**config.mk**
```make
export PLATFORM = ihp-sg13g2
export DESIGN_NAME = flow_ctrl_fsm_flat
export DESIGN_NICKNAME = d
export VERILOG_FILES = /design/src/rtl/flow_ctrl_fsm_if.sv /design/src/rtl/flow_ctrl_fsm.sv /design/src/flat_wrapper.sv
export SDC_FILE = /design/constraint.sdc
export NUM_CORES = 1
export LEC_CHECK = 0
export ABC_AREA = 1
export BUFFER_PORTS_ARGS = -buffer_cell sg13g2_buf_4
export CAP_MARGIN = 20
export CORE_ASPECT_RATIO = 0.5
export CORE_UTILIZATION = 30
export CTS_BUF_LIST = sg13g2_buf_8
export DETAILED_ROUTE_END_ITERATION = 10
export PLACE_DENSITY_LB_ADDON = 0.3
export SETUP_SLACK_MARGIN = 0.1
export SYNTH_ARGS = -nofsm -noshare
export SYNTH_HDL_FRONTEND = slang
export SYNTH_SLANG_ARGS = --single-unit
export TNS_END_PERCENT = 50
```
**constraint.sdc**
```tcl
create_clock -name clk -period 2.7 [get_ports clk]
set_clock_uncertainty 0.05 [all_clocks]
set_input_delay 0.27 -clock clk [delete_from_list [all_inputs] [get_ports clk]]
set_output_delay 0.27 -clock clk [all_outputs]
set_load 0.02 [all_outputs]
```
**src/rtl/flow_ctrl_fsm_if.sv**
```systemverilog
// Flow-control bundle: threshold load, FIFO status in, state/status out.
// master drives init/err_clr/thresholds/FIFO flags; slave is the FSM.
interface flow_ctrl_fsm_if #(
    parameter int NFIFO = 5,
    parameter int TW    = 8
);
    logic             init;
    logic             err_clr;
    logic [TW-1:0]    umf_in;
    logic [TW-1:0]    uvc_in;
    logic [TW-1:0]    ud_in;
    logic [NFIFO-1:0] fifo_empty;
    logic [NFIFO-1:0] fifo_error;
    logic [TW-1:0]    umf_out;
    logic [TW-1:0]    uvc_out;
    logic [TW-1:0]    ud_out;
    logic [2:0]       state;
    logic             idle_out;
    logic             active_out;
    logic             error_out;
    logic [NFIFO-1:0] error_vec;

    modport master (
        output init, err_clr, umf_in, uvc_in, ud_in,
        output fifo_empty, fifo_error,
        input  umf_out, uvc_out, ud_out,
        input  state, idle_out, active_out, error_out,
        input  error_vec
    );

    modport slave (
        input  init, err_clr, umf_in, uvc_in, ud_in,
        input  fifo_empty, fifo_error,
        output umf_out, uvc_out, ud_out,
        output state, idle_out, active_out, error_out,
        output error_vec
    );
endinterface

```
**src/rtl/flow_ctrl_fsm.sv**
```systemverilog
// Flow-control FSM: loads FIFO thresholds, tracks idle/active, latches errors.
// Ports: clk, reset (async, active-high), bus (flow_ctrl_fsm_if.slave).
module flow_ctrl_fsm #(
    parameter int NFIFO    = 5,
    parameter int TW       = 8,
    parameter int IDLE_CNT = 4
) (
    input  logic           clk,
    input  logic           reset,
    flow_ctrl_fsm_if.slave bus
);

    typedef enum logic [2:0] {
        S_RESET  = 3'd0,
        S_INIT   = 3'd1,
        S_IDLE   = 3'd2,
        S_ACTIVE = 3'd3,
        S_ERROR  = 3'd4
    } state_t;

    localparam logic [7:0] LP_IDLE_CNT = 8'(IDLE_CNT);

    state_t           r_state;
    state_t           w_state_nxt;
    logic [7:0]       r_cnt;
    logic [7:0]       w_cnt_nxt;
    logic [7:0]       w_cnt_inc;
    logic [NFIFO-1:0] r_err_vec;
    logic [NFIFO-1:0] w_err_vec_nxt;
    logic [TW-1:0]    r_umf;
    logic [TW-1:0]    r_uvc;
    logic [TW-1:0]    r_ud;
    logic [TW-1:0]    w_umf_nxt;
    logic [TW-1:0]    w_uvc_nxt;
    logic [TW-1:0]    w_ud_nxt;
    logic             w_any_err;
    logic             w_all_empty;

    assign w_any_err   = |bus.fifo_error;
    assign w_all_empty = &bus.fifo_empty;

    // Saturating increment keeps the run length from wrapping.
    assign w_cnt_inc = (r_cnt == 8'hFF) ? r_cnt : r_cnt + 8'd1;

    always_ff @(posedge clk or posedge reset) begin
        if (reset) begin
            r_state   <= S_RESET;
            r_cnt     <= 8'd0;
            r_err_vec <= '0;
            r_umf     <= '0;
            r_uvc     <= '0;
            r_ud      <= '0;
        end else begin
            r_state   <= w_state_nxt;
            r_cnt     <= w_cnt_nxt;
            r_err_vec <= w_err_vec_nxt;
            r_umf     <= w_umf_nxt;
            r_uvc     <= w_uvc_nxt;
            r_ud      <= w_ud_nxt;
        end
    end

    always_comb begin
        w_state_nxt   = r_state;
        w_cnt_nxt     = 8'd0;
        w_err_vec_nxt = r_err_vec | bus.fifo_error;
        w_umf_nxt     = r_umf;
        w_uvc_nxt     = r_uvc;
        w_ud_nxt      = r_ud;

        unique case (r_state)
            S_RESET: begin
                w_state_nxt   = S_INIT;
                w_err_vec_nxt = r_err_vec;
            end
            S_INIT: begin
                w_umf_nxt = bus.umf_in;
                w_uvc_nxt = bus.uvc_in;
                w_ud_nxt  = bus.ud_in;
                if (w_any_err)
                    w_state_nxt = S_ERROR;
                else if (bus.init)
                    w_state_nxt = S_INIT;
                else
                    w_state_nxt = S_IDLE;
            end
            S_IDLE: begin
                // Counter stays 0 here so ACTIVE is always entered fresh.
                if (w_any_err)
                    w_state_nxt = S_ERROR;
                else if (bus.init)
                    w_state_nxt = S_INIT;
                else if (!w_all_empty)
                    w_state_nxt = S_ACTIVE;
            end
            S_ACTIVE: begin
                if (w_any_err) begin
                    w_state_nxt = S_ERROR;
                end else if (bus.init) begin
                    w_state_nxt = S_INIT;
                end else if (w_all_empty) begin
                    if (w_cnt_inc >= LP_IDLE_CNT)
                        w_state_nxt = S_IDLE;
                    else
                        w_cnt_nxt = w_cnt_inc;
                end
            end
            S_ERROR: begin
                // A clear coinciding with a new error restarts capture
                // from the new error bits alone.
                if (bus.err_clr) begin
                    w_err_vec_nxt = bus.fifo_error;
                    if (!w_any_err)
                        w_state_nxt = S_IDLE;
                end
            end
            default: begin
                w_state_nxt   = S_RESET;
                w_err_vec_nxt = '0;
            end
        endcase
    end

    assign bus.state      = r_state;
    assign bus.idle_out   = (r_state == S_IDLE);
    assign bus.active_out = (r_state == S_ACTIVE);
    assign bus.error_out  = (r_state == S_ERROR);
    assign bus.error_vec  = r_err_vec;
    assign bus.umf_out    = r_umf;
    assign bus.uvc_out    = r_uvc;
    assign bus.ud_out     = r_ud;

endmodule

```
**src/flat_wrapper.sv**
```systemverilog
// flat-port wrapper written by rule: the top's interface ports become plain ports
module flow_ctrl_fsm_flat 
#(
    parameter int NFIFO    = 5,
    parameter int TW       = 8,
    parameter int IDLE_CNT = 4
)
  (clk, reset, bus_init, bus_err_clr, bus_umf_in, bus_uvc_in, bus_ud_in, bus_fifo_empty, bus_fifo_error, bus_umf_out, bus_uvc_out, bus_ud_out, bus_state, bus_idle_out, bus_active_out, bus_error_out, bus_error_vec);
  flow_ctrl_fsm_if #(.NFIFO(NFIFO), .TW(TW)) bus_i ();
  input  logic clk;
  input  logic reset;
  input wire logic [$bits(bus_i.init)-1:0] bus_init;
  input wire logic [$bits(bus_i.err_clr)-1:0] bus_err_clr;
  input wire logic [$bits(bus_i.umf_in)-1:0] bus_umf_in;
  input wire logic [$bits(bus_i.uvc_in)-1:0] bus_uvc_in;
  input wire logic [$bits(bus_i.ud_in)-1:0] bus_ud_in;
  input wire logic [$bits(bus_i.fifo_empty)-1:0] bus_fifo_empty;
  input wire logic [$bits(bus_i.fifo_error)-1:0] bus_fifo_error;
  output wire logic [$bits(bus_i.umf_out)-1:0] bus_umf_out;
  output wire logic [$bits(bus_i.uvc_out)-1:0] bus_uvc_out;
  output wire logic [$bits(bus_i.ud_out)-1:0] bus_ud_out;
  output wire logic [$bits(bus_i.state)-1:0] bus_state;
  output wire logic [$bits(bus_i.idle_out)-1:0] bus_idle_out;
  output wire logic [$bits(bus_i.active_out)-1:0] bus_active_out;
  output wire logic [$bits(bus_i.error_out)-1:0] bus_error_out;
  output wire logic [$bits(bus_i.error_vec)-1:0] bus_error_vec;
  assign bus_i.init = bus_init;
  assign bus_i.err_clr = bus_err_clr;
  assign bus_i.umf_in = bus_umf_in;
  assign bus_i.uvc_in = bus_uvc_in;
  assign bus_i.ud_in = bus_ud_in;
  assign bus_i.fifo_empty = bus_fifo_empty;
  assign bus_i.fifo_error = bus_fifo_error;
  assign bus_umf_out = bus_i.umf_out;
  assign bus_uvc_out = bus_i.uvc_out;
  assign bus_ud_out = bus_i.ud_out;
  assign bus_state = bus_i.state;
  assign bus_idle_out = bus_i.idle_out;
  assign bus_active_out = bus_i.active_out;
  assign bus_error_out = bus_i.error_out;
  assign bus_error_vec = bus_i.error_vec;
  flow_ctrl_fsm #(.NFIFO(NFIFO), .TW(TW), .IDLE_CNT(IDLE_CNT)) u_core (.clk(clk), .reset(reset), .bus(bus_i));
endmodule
```
==> summary.log, run 1 <==
qor: final_layout.stdcell_count 218
qor: synth.syn_nets 165
qor: power_and_ir_drop.powerDensity 570 mW/mm^2
qor: power_and_ir_drop.power.leakage 0.323 uW
qor: die.die-area 0.0173 sq mm
qor: sta.fin_crit_sh 47.2%
qor: placed_design.dp_cells 203
qor: sta.slew_at_the_pin_with_the_worst_max_slew_slack 234 ps
qor: synth.synth_most_common_cell dfrbpq_1
qor: power_and_ir_drop.vdd_ir_drop_max 2340 uV
qor: detailed_routing.metal2Wirelength 3650 um
qor: worst_setup_path.reg2reg_slack 1430 ps
qor: global_routing.grt_remaining_overflow 0
qor: run.max_cap_violations 0
qor: clocking.clockRootBuffer buf_8
qor: detailed_routing.detailed_route_wire_length_per_cell 26.1 um
qor: power_and_ir_drop.switching_part_of_the_total_power 25.9%
qor: detailed_routing.final_antenna_net_count 0
qor: power_and_ir_drop.sequentialPowerShare 48.4%
qor: power_and_ir_drop.net-switching-power 589 uW
qor: synth.yosys_register_bits 34
qor: worst_setup_path.r2r-end u_core.bus.uvc_out[0]
qor: sta.setup_ws 1430 ps
qor: worst_setup_path.timing.rr.start u_core.bus.state[2]
qor: synth.synthDistinctLibCells 22
qor: sta.min_period 1270 ps
qor: power_and_ir_drop.combinationalPowerShare 34.4%
qor: synth.synth_warnings 1
qor: min_path.min_path_type input port to flop
qor: synth.ys_dominant_reg_cell dfrbpq_1
qor: die.core_area 0.00861 sq mm
qor: power_and_ir_drop.clockPowerShare 17.2%
qor: sta.fanout_violations 0
qor: detailed_routing.vias 1087
qor: placed_design.detailed_place_hpwl 4780 um
qor: detailed_routing.final_wl 5690 um
qor: clocking.cts-resized-gates 0
qor: synth.avgSynthCellArea 21.4 sq um
qor: clocking.clock_tree.buffer_depth 2
qor: clocking.cts_tree done
qor: final_layout.finish.net_count 252
qor: sta.setup_violation_total_in_the_final_timing_report 0
qor: worst_setup_path.required 2700 ps
qor: placed_design.detailedPlace.worstSlack 1410 ps
qor: final_layout.post-route-cell-area 0.00400 sq mm
qor: global_routing.grt_util_all_layers 4.74%
qor: global_routing.grt_start_max_net_pins 9
qor: min_path.min_delay_path_depth 2
qor: final_layout.share_of_final_layout_standard_cells_stronger_than_drive_strength_1 41.3%
qor: outcome.run_status finished clean
qor: synth.seq_area_frac_synth 61.3%
qor: global_routing.grt_pass1_vias 1217
qor: worst_setup_path.worst_setup_end_kind flop
qor: placed_design.io_buffer_count 72
qor: clocking.clock_insertion_delay_at_the_later_pin_of_the_skew_report 170 ps
qor: global_routing.grt_antenna_before_repair 0
qor: synth.yosys-top-cells-count dfrbpq_1, mux2_1, nand2_1, o21ai_1, inv_1
qor: detailed_routing.drt_first_pass_iters 4
qor: detailed_routing.drt-initial-drc-count 37
qor: sta.fin_setup_tns 0 ps
qor: worst_setup_path.cp-startpoint u_core.bus.state[2]
qor: synth.biggest_area_contributors_in_the_synthesized_netlist dfrbpq_1, mux2_1, o21ai_1
qor: synth.syn-instance-count 127
qor: sta.setup_repair_after_global_routing_missed_its_margin no
qor: detailed_routing.top_signal_layer_used Metal4
qor: synth.synth_largest_area_cell dfrbpq_1
qor: sta.timing.max_slew.rel_slack 90.7%
qor: clocking.worst_setup_hold_path_clk_slew 20 ps
qor: final_layout.insertedDiodeCount 0
qor: sta.drv_slew 0
qor: clocking.cts_made_buffers 9
qor: worst_setup_path.worstSetupPathType flop to flop
qor: worst_setup_path.critical_path_peak_fanout 8
qor: detailed_routing.route.detailed.drc 0
qor: clocking.post-cts-setup-buffers 0
qor: die.floorplan.initialDensity 31.6%
qor: placed_design.detailed_place.area 0.00375 sq mm
qor: power_and_ir_drop.p_int 1690 uW
qor: sta.final_report_hold_violation_count 0
qor: power_and_ir_drop.total_power 2280 uW
qor: detailed_routing.metal3RoutedLength 2020 um
qor: worst_setup_path.critical_path.endpoint u_core.bus.uvc_out[0]
qor: placed_design.placer_congestion_estimate 0.475
qor: clocking.ctsHtreeMaxLevel 3
qor: clocking.numClockSinks 34
qor: worst_setup_path.worstSetupStartpointType flop
qor: global_routing.grt_pass1_wl 8830 um
qor: clocking.cts_hold_buf 0
qor: detailed_routing.wl_metal4 15 um
qor: detailed_routing.viasPerCell 4.99
qor: die.die_h 102 um
qor: die.die-width 170 um
qor: worst_setup_path.critical_path_arrival 1270 ps
qor: synth.netlist.area_leader.share 61.3%
qor: sta.max_clock_freq 0.785 GHz
qor: die.well_tap_count 0
qor: final_layout.area_growth_syn_to_layout 47.1%
qor: worst_setup_path.reg2reg_depth 5
qor: synth.mappedNetlistArea 0.00272 sq mm
qor: die.core_rows 17
qor: die.boundaryPins 73
==> per-stage QoR <==
stage	util [%]	hold WS, ps
3_3_place_gp	43.6	236
4_1_cts	46.4	232
6_report	46.4	243
3_5_place_dp	43.6	246
5_1_grt	46.4	226
2_1_floorplan	-	212
==> power by group through the flow <==
stage / clock network, uW / registers (uW) / logic [uW]
2_1_floorplan: 0 / 1220 / 309
3_3_place_gp: 0 / 1110 / 795
3_5_place_dp: 0 / 1110 / 797
4_1_cts: 402 / 1110 / 801
5_1_grt: 426 / 1130 / 841
6_report: 392 / 1100 / 784
==> state kept, by name, summed over array words and instances (netlist names) <==
name,flops
u_core.bus.umf_out,8
u_core.bus.state,3
u_core.bus.ud_out,8
u_core.bus.error_vec,5
u_core.r_cnt,2
u_core.bus.uvc_out,8
==> metal layers <==
| metal | global-route usage, % | vias up |
|---|---|---|
| Metal4 | 0 | 0 |
| Metal1 | - | 630 |
| Metal3 | 6.48 | 6 |
| Metal5 | 0 | - |
| Metal2 | 13.3 | 451 |
==> cell type report <==
type,instances,area (sq um)
clock inverters,6,32.7
flip-flops and latches,34,1670
fillers,501,4610
inverters,14,83.5
repair buffers,79,1100
multi-input cells,76,905
clock buffers,9,212
==> worst min path at each step <==
| stage | start | to |
|---|---|---|
| final | bus_ud_in[3] | u_core.bus.ud_out[3] |
| after global routing | bus_uvc_in[5] | u_core.bus.uvc_out[5] |
| after CTS | bus_ud_in[3] | u_core.bus.ud_out[3] |
| after detailed placement | u_core.r_cnt[0] | u_core.r_cnt[0] |
| after global placement | u_core.r_cnt[0] | u_core.r_cnt[0] |
| after floorplan | u_core.r_cnt[0] | u_core.r_cnt[0] |
==> logic make-up after synthesis <==
group | Yosys count | synth area share [%]
compound gates | 16 | 5.48
mux | 24 | 16.0
buf+inv | 17 | 5.34
simple gates | 36 | 11.8
flops | 34 | 61.3
==> placed cells by master (no fill, tap or decap), types with 2 or more instances in the layout <==
cell      Yosys  final
buf_4         1     72
nor3_1        4      4
inv_1        12     18
nor2_1        4      4
dfrbpq_1     34     34
o21ai_1      13     13
buf_8         2      9
nand2_1      13     13
nand3_1       3      3
a21oi_1       2      2
mux2_1       24     24
nor2b_1       3      3
buf_1         0      7
nor2_2        3      3
==> worst max-delay path: stages, from the launching register on <==
cell and delay, ps:
dfrbpq_1 240, inv_4 50, nand3_1 210, buf_1 210
buf_1 220, mux2_1 180
(Power assumes the default switching activity.)
==> run 2, diff against run 1 <==
==> constraint.sdc (replaced) <==
create_clock -name clk -period 1.2 [get_ports clk]
set_clock_uncertainty 0.05 [all_clocks]
set_input_delay 0.12 -clock clk [delete_from_list [all_inputs] [get_ports clk]]
set_output_delay 0.12 -clock clk [all_outputs]
set_load 0.02 [all_outputs]
==> summary.log, run 2 (synthesis gave the netlist of run 1 again) <==
qor: global_routing.grt_start_max_net_pins 9
qor: worst_setup_path.critical_path_arrival 990 ps
qor: clocking.ctsHtreeMaxLevel 3
qor: final_layout.fin_util 46.7%
qor: worst_setup_path.critical_path.cell_chain inv_4, nand3_1, buf_2, buf_4, mux2_1
qor: clocking.clock_tree.buffer_depth 2
qor: clocking.cts_hold_buf 0
qor: sta.fin_setup_tns 0 ps
qor: final_layout.area_growth_syn_to_layout 48.0%
qor: sta.drv_slew 0
qor: die.boundaryPins 73
qor: global_routing.grt_pass1_wl 8860 um
qor: die.die-area 0.0173 sq mm
qor: global_routing.grt_util_all_layers 4.64%
qor: global_routing.grt_busiest_layer Metal2
qor: clocking.worst_setup_hold_path_clk_slew 30 ps
qor: run.max_cap_violations 0
qor: detailed_routing.metal2Wirelength 3470 um
qor: sta.max_clock_freq 1.00 GHz
qor: global_routing.metal4_grt_util 0%
qor: detailed_routing.vias 1111
qor: final_layout.combined_area_of_the_multi_input_logic_cells 905 sq um
qor: worst_setup_path.worstSetupStartpointType flop
qor: worst_setup_path.critical_path_peak_fanout 8
qor: detailed_routing.metal3RoutedLength 2070 um
qor: placed_design.io_buffer_count 72
qor: detailed_routing.drt-initial-drc-count 48
qor: die.core_area 0.00861 sq mm
qor: worst_setup_path.cp_num_buf_inv 3
qor: sta.fanout_violations 0
qor: die.die-width 170 um
qor: final_layout.fillers 505
qor: die.floorplan.initialDensity 31.6%
qor: global_routing.globalRoutemetal3Util 6.62%
qor: worst_setup_path.timing.critical_path.slowest_stage_cell dfrbpq_1
qor: clocking.clock_insertion_delay_at_the_later_pin_of_the_skew_report 160 ps
qor: sta.setup_repair_after_global_routing_missed_its_margin no
qor: sta.min_period 995 ps
qor: clocking.clockRootBuffer buf_8
qor: die.core_rows 17
qor: sta.fin_crit_sh 82.9%
qor: global_routing.gr_util_metal2 12.6%
qor: final_layout.register_area 0.00167 sq mm
qor: detailed_routing.wl_metal4 37 um
qor: worst_setup_path.worst_setup_end_kind flop
qor: detailed_routing.final_antenna_net_count 0
qor: clocking.cts_made_buffers 9
qor: placed_design.placer_congestion_estimate 0.473
qor: detailed_routing.route.detailed.drc 0
qor: detailed_routing.drt_first_pass_iters 4
qor: detailed_routing.viasPerCell 5.05
qor: final_layout.finish.net_count 254
qor: worst_setup_path.critical-path-max-stage-delay 250 ps
qor: final_layout.commonest_non_fill_non_tap_cells_in_the_layout buf_4, dfrbpq_1, mux2_1, inv_1
qor: sta.final_report_hold_violation_count 0
qor: die.well_tap_count 0
qor: die.die_h 102 um
qor: final_layout.share_of_final_layout_standard_cells_stronger_than_drive_strength_1 41.8%
qor: worst_setup_path.required 1200 ps
qor: power_and_ir_drop.power.leakage 0.321 uW
qor: sta.setup_violation_total_in_the_final_timing_report 0
qor: detailed_routing.final_wl 5570 um
qor: min_path.min_path_type input port to flop
qor: final_layout.insertedDiodeCount 0
qor: power_and_ir_drop.vdd_ir_drop_max 6850 uV
qor: clocking.cts_tree done
qor: global_routing.grt_antenna_before_repair 0
qor: worst_setup_path.path_delay_family buffers and inverters
qor: worst_setup_path.worstSetupPathType flop to flop
qor: placed_design.detailed_place_hpwl 4760 um
qor: clocking.numClockSinks 34
qor: sta.slew_at_the_pin_with_the_worst_max_slew_slack 224 ps
qor: power_and_ir_drop.powerDensity 1270 mW/mm^2
qor: detailed_routing.detailed_route_wire_length_per_cell 25.3 um
qor: global_routing.grt_pass1_vias 1267
qor: sta.timing.max_slew.rel_slack 91.1%
qor: outcome.run_status finished clean
qor: final_layout.layout_commonest_cell buf_4
qor: global_routing.grt_remaining_overflow 0
## run 2: cell types whose count changed in the layout (fill, tap and decap cells not counted)
cell / previous run / this run
buf_4: 72 / 73
buf_2: 0 / 1
## run 2: power breakdown
| group | internal, uW | switching [uW] | total (uW) |
|---|---|---|---|
| clock network | 564 | 315 | 880 |
| logic | 979 | 786 | 1770 |
| registers | 2270 | 208 | 2480 |
## run 2: worst register-to-register path, stage delays in order (launching register included)
cell and delay (ps):
dfrbpq_1 250, inv_4 60, nand3_1 60, buf_2 140, buf_4 150, mux2_1 170
## run 2: final cells by class
class	instances	share of cell area (%)
sequential	34	41.4
inverter	14	2.08
clock inverter	6	0.813
timing repair buffer	81	27.9
multi-input combinational	76	22.5
clock buffer	9	5.28
## run 2: path summary, 6_finish.rpt
kind / from / slack [ps] / cells past startpoint / end
max: u_core.bus.state[2] / 200 / 5 / u_core.bus.umf_out[7]
min: bus_ud_in[1] / 90 / 2 / u_core.bus.ud_out[1]
max reg2reg: u_core.bus.state[2] / 200 / 5 / u_core.bus.umf_out[7]
min reg2reg: u_core.r_cnt[0] / 240 / 1 / u_core.r_cnt[0]
max in group asynchronous: reset / 550 / 3 / u_core.bus.state[2]
min in group asynchronous: reset / 260 / 2 / u_core.bus.uvc_out[2]
## run 2: routing by layer
metal	vias up	share of wire, %
Metal5	-	0
Metal4	0	0.66
Metal3	6	37
Metal2	470	62
Metal1	635	-
## run 2: what timing repair did
| action | in CTS | in global routing |
|---|---|---|
| setup buffers | 0 | 0 |
| setup endpoints to repair | 0 | 8 |
| resized for setup | 0 | 1 |
## run 2: through the flow
stage | hold slack [ps] | setup slack (ps) | power [uW] | cell area [sq um] | instances
after floorplan | 201 | 183 | 3430 | 2720 | 127
after global placement | 228 | 198 | 4280 | 3770 | 205
after detailed placement | 232 | 158 | 4300 | 3770 | 205
after CTS | 86.6 | 153 | 5200 | 4010 | 220
after global routing | 82.6 | 117 | 5400 | 4020 | 220
final | 94.9 | 205 | 5120 | 4020 | 220
==> run 3, diff against run 2 <==
--- a/config.mk
+++ b/config.mk
@@ -5,7 +5,7 @@
 export SDC_FILE = /design/constraint.sdc
 export NUM_CORES = 1
 export LEC_CHECK = 0
-export ABC_AREA = 1
+export ABC_AREA = 0
 export BUFFER_PORTS_ARGS = -buffer_cell sg13g2_buf_4
 export CAP_MARGIN = 20
 export CORE_ASPECT_RATIO = 0.5
==> constraint.sdc (replaced) <==
create_clock -name clk -period 0.86 [get_ports clk]
set_clock_uncertainty 0.05 [all_clocks]
set_input_delay 0.086 -clock clk [delete_from_list [all_inputs] [get_ports clk]]
set_output_delay 0.086 -clock clk [all_outputs]
set_load 0.02 [all_outputs]
==> summary.log, run 3 <==
qor: outcome.run_status complete, but fails checks
qor: outcome.failed_checks negative setup slack
qor: final_layout.insertedDiodeCount 0
qor: synth.netlist.area_leader.share 61.6%
qor: die.boundaryPins 73
qor: detailed_routing.drt-initial-drc-count 66
qor: detailed_routing.viasPerCell 5.14
qor: synth.yosys_register_bits 34
qor: die.core_rows 17
qor: worst_setup_path.worstSetupPathType flop to flop
qor: final_layout.fin_util 50.4%
qor: detailed_routing.final_wl 5710 um
qor: global_routing.grt_remaining_overflow 0
qor: final_layout.commonest_non_fill_non_tap_cells_in_the_layout buf_4, dfrbpq_1, mux2_1, buf_8, buf_1
qor: clocking.clock_tree.buffer_depth 2
qor: min_path.min_path_type input port to flop
qor: die.floorplan.initialDensity 31.4%
qor: die.core_area 0.00861 sq mm
qor: sta.drv_slew 0
qor: global_routing.grt_antenna_before_repair 0
qor: die.die-width 169 um
qor: clocking.cts_tree done
qor: synth.seq_area_frac_synth 61.6%
qor: clocking.cts_made_buffers 9
qor: final_layout.layout_commonest_cell buf_4
qor: placed_design.io_buffer_count 72
qor: worst_setup_path.critical_path_arrival 920 ps
qor: sta.setup_repair_after_global_routing_missed_its_margin yes
qor: synth.mappedNetlistArea 0.00271 sq mm
qor: global_routing.grt_start_max_net_pins 9
qor: global_routing.grt_util_all_layers 4.90%
qor: synth.synth_most_common_cell dfrbpq_1
qor: sta.fin_worst_hold_slack 59.2 ps
qor: sta.fin_setup_tns -1480 ps
qor: placed_design.detailed_place.area 0.00396 sq mm
qor: sta.fanout_violations 0
qor: sta.setup_ws -66.1 ps
qor: placed_design.placer_congestion_estimate 0.510
qor: synth.synthDistinctLibCells 23
qor: worst_setup_path.worstSetupStartpointType flop
qor: clocking.numClockSinks 34
qor: die.well_tap_count 0
qor: run.max_cap_violations 0
qor: sta.max_clock_freq 1.08 GHz
qor: final_layout.finish.net_count 261
qor: clocking.clock_insertion_delay_at_the_later_pin_of_the_skew_report 170 ps
qor: final_layout.area_growth_syn_to_layout 60.4%
qor: sta.final_report_hold_violation_count 0
qor: clocking.worst_setup_hold_path_clk_slew 30 ps
qor: sta.fin_crit_sh 108%
qor: placed_design.detailed_place_hpwl 4710 um
qor: synth.yosys-top-cells-count dfrbpq_1, mux2_1, a21oi_1
qor: detailed_routing.detailed_route_wire_length_per_cell 25.0 um
qor: synth.ys_dominant_reg_cell dfrbpq_1
qor: synth.synth_warnings 1
qor: power_and_ir_drop.powerDensity 1760 mW/mm^2
qor: global_routing.grt_pass1_wl 9320 um
qor: detailed_routing.drt_first_pass_iters 4
qor: synth.avgSynthCellArea 23.7 sq um
qor: worst_setup_path.worst_setup_end_kind flop
qor: die.die-area 0.0173 sq mm
qor: detailed_routing.final_antenna_net_count 0
qor: die.die_h 102 um
qor: global_routing.grt_pass1_vias 1382
qor: final_layout.post-route-cell-area 0.00434 sq mm
qor: detailed_routing.route.detailed.drc 0
qor: synth.biggest_area_contributors_in_the_synthesized_netlist dfrbpq_1, mux2_1, a21oi_1
qor: clocking.ctsHtreeMaxLevel 3
qor: synth.synth_largest_area_cell dfrbpq_1
qor: final_layout.share_of_final_layout_standard_cells_stronger_than_drive_strength_1 47.8%
qor: clocking.clockRootBuffer buf_8
qor: clocking.cts_hold_buf 0
qor: worst_setup_path.required 860 ps
qor: detailed_routing.vias 1173
qor: sta.setup_violation_total_in_the_final_timing_report 33
qor: synth.syn-instance-count 114
qor: power_and_ir_drop.power.leakage 0.311 uW
qor: synth.syn_nets 152
qor: sta.timing.max_slew.rel_slack 93.2%
qor: sta.min_period 926 ps
qor: power_and_ir_drop.vdd_ir_drop_max 19300 uV
qor: worst_setup_path.critical_path_peak_fanout 8
qor: sta.slew_at_the_pin_with_the_worst_max_slew_slack 169 ps
==> run 3: changes by cell type in the layout (fill, tap and decap cells not counted), moves of 3 or more <==
cell,change
o21ai_1,-7
buf_4,-5
nand2_1,-9
nor2b_1,-3
nor3_1,-3
nor4_1,+3
buf_2,+6
buf_1,+8
inv_1,-9
buf_8,+10
a21oi_1,+8
==> run 3: metrics by stage <==
| step | setup slack, ps | cells | total power (uW) |
|---|---|---|---|
| after floorplan | -84.6 | 114 | 4820 |
| after global placement | -51.8 | 209 | 6220 |
| after detailed placement | -74.6 | 209 | 6250 |
| after CTS | -78.6 | 228 | 7710 |
| after global routing | -126 | 228 | 8040 |
| final | -66.1 | 228 | 7640 |
==> run 3: cells by family after synthesis <==
family          count (synthesis)  share of synthesized area, %
xor+xnor                        1                         0.537
buf+inv                         9                          5.57
simple gates                   26                          8.99
compound gates                 20                          7.24
flops                          34                          61.6
mux                            24                          16.1
==> run 3: what timing repair did <==
item                                    4_1_cts  5_1_grt
resized for setup                            13        4
hold endpoints to repair                      0        0
endpoints found under the setup margin       38       38
pin swaps                                     9        3
setup buffers                                 3        0
==> run 3: layout make-up <==
cell class / instances / area [sq um]
Inverter: 5 / 32.7
Sequential cell: 34 / 1670
Timing Repair Buffer: 102 / 1490
Multi-Input combinational cell: 71 / 900
Clock buffer: 9 / 212
Fill cell: 470 / 4270
Clock inverter: 7 / 38.1
==> run 3: worst max-delay path, stage by stage, from the launching register on <==
cell and delay, ps:
dfrbpq_2 190, nor2b_2 110, nor2b_2 120, buf_8 110, buf_16 80, mux2_1 150
==> run 3: power breakdown <==
| part | internal (uW) | switching (uW) | total [uW] |
|---|---|---|---|
| Sequential | 3180 | 276 | 3450 |
| Combinational | 1770 | 1170 | 2950 |
| Clock | 791 | 447 | 1240 |
| Total | 5740 | 1900 | 7640 |
==> run 3: path summary, 6_finish.rpt <==
check	from	endpoint	slack (ps)	depth (start not counted)
worst max-delay path	u_core.bus.state[0]	u_core.bus.ud_out[4]	-70	5
worst min-delay path	bus_ud_in[7]	u_core.bus.ud_out[7]	60	2
worst max register to register	u_core.bus.state[0]	u_core.bus.ud_out[4]	-70	5
worst min register to register	u_core.r_cnt[0]	u_core.r_cnt[0]	220	1
max in group asynchronous	reset	u_core.bus.uvc_out[4]	390	3
min in group asynchronous	reset	u_core.bus.state[2]	130	2
==> run 3: metal layers <==
layer | wire length [um] | track usage, % | share of wire, %
Metal2 | 3490 | 13.3 | 61
Metal3 | 2200 | 7.03 | 39
Metal4 | 22 | 0 | 0.39
Metal5 | 0 | 0 | 0
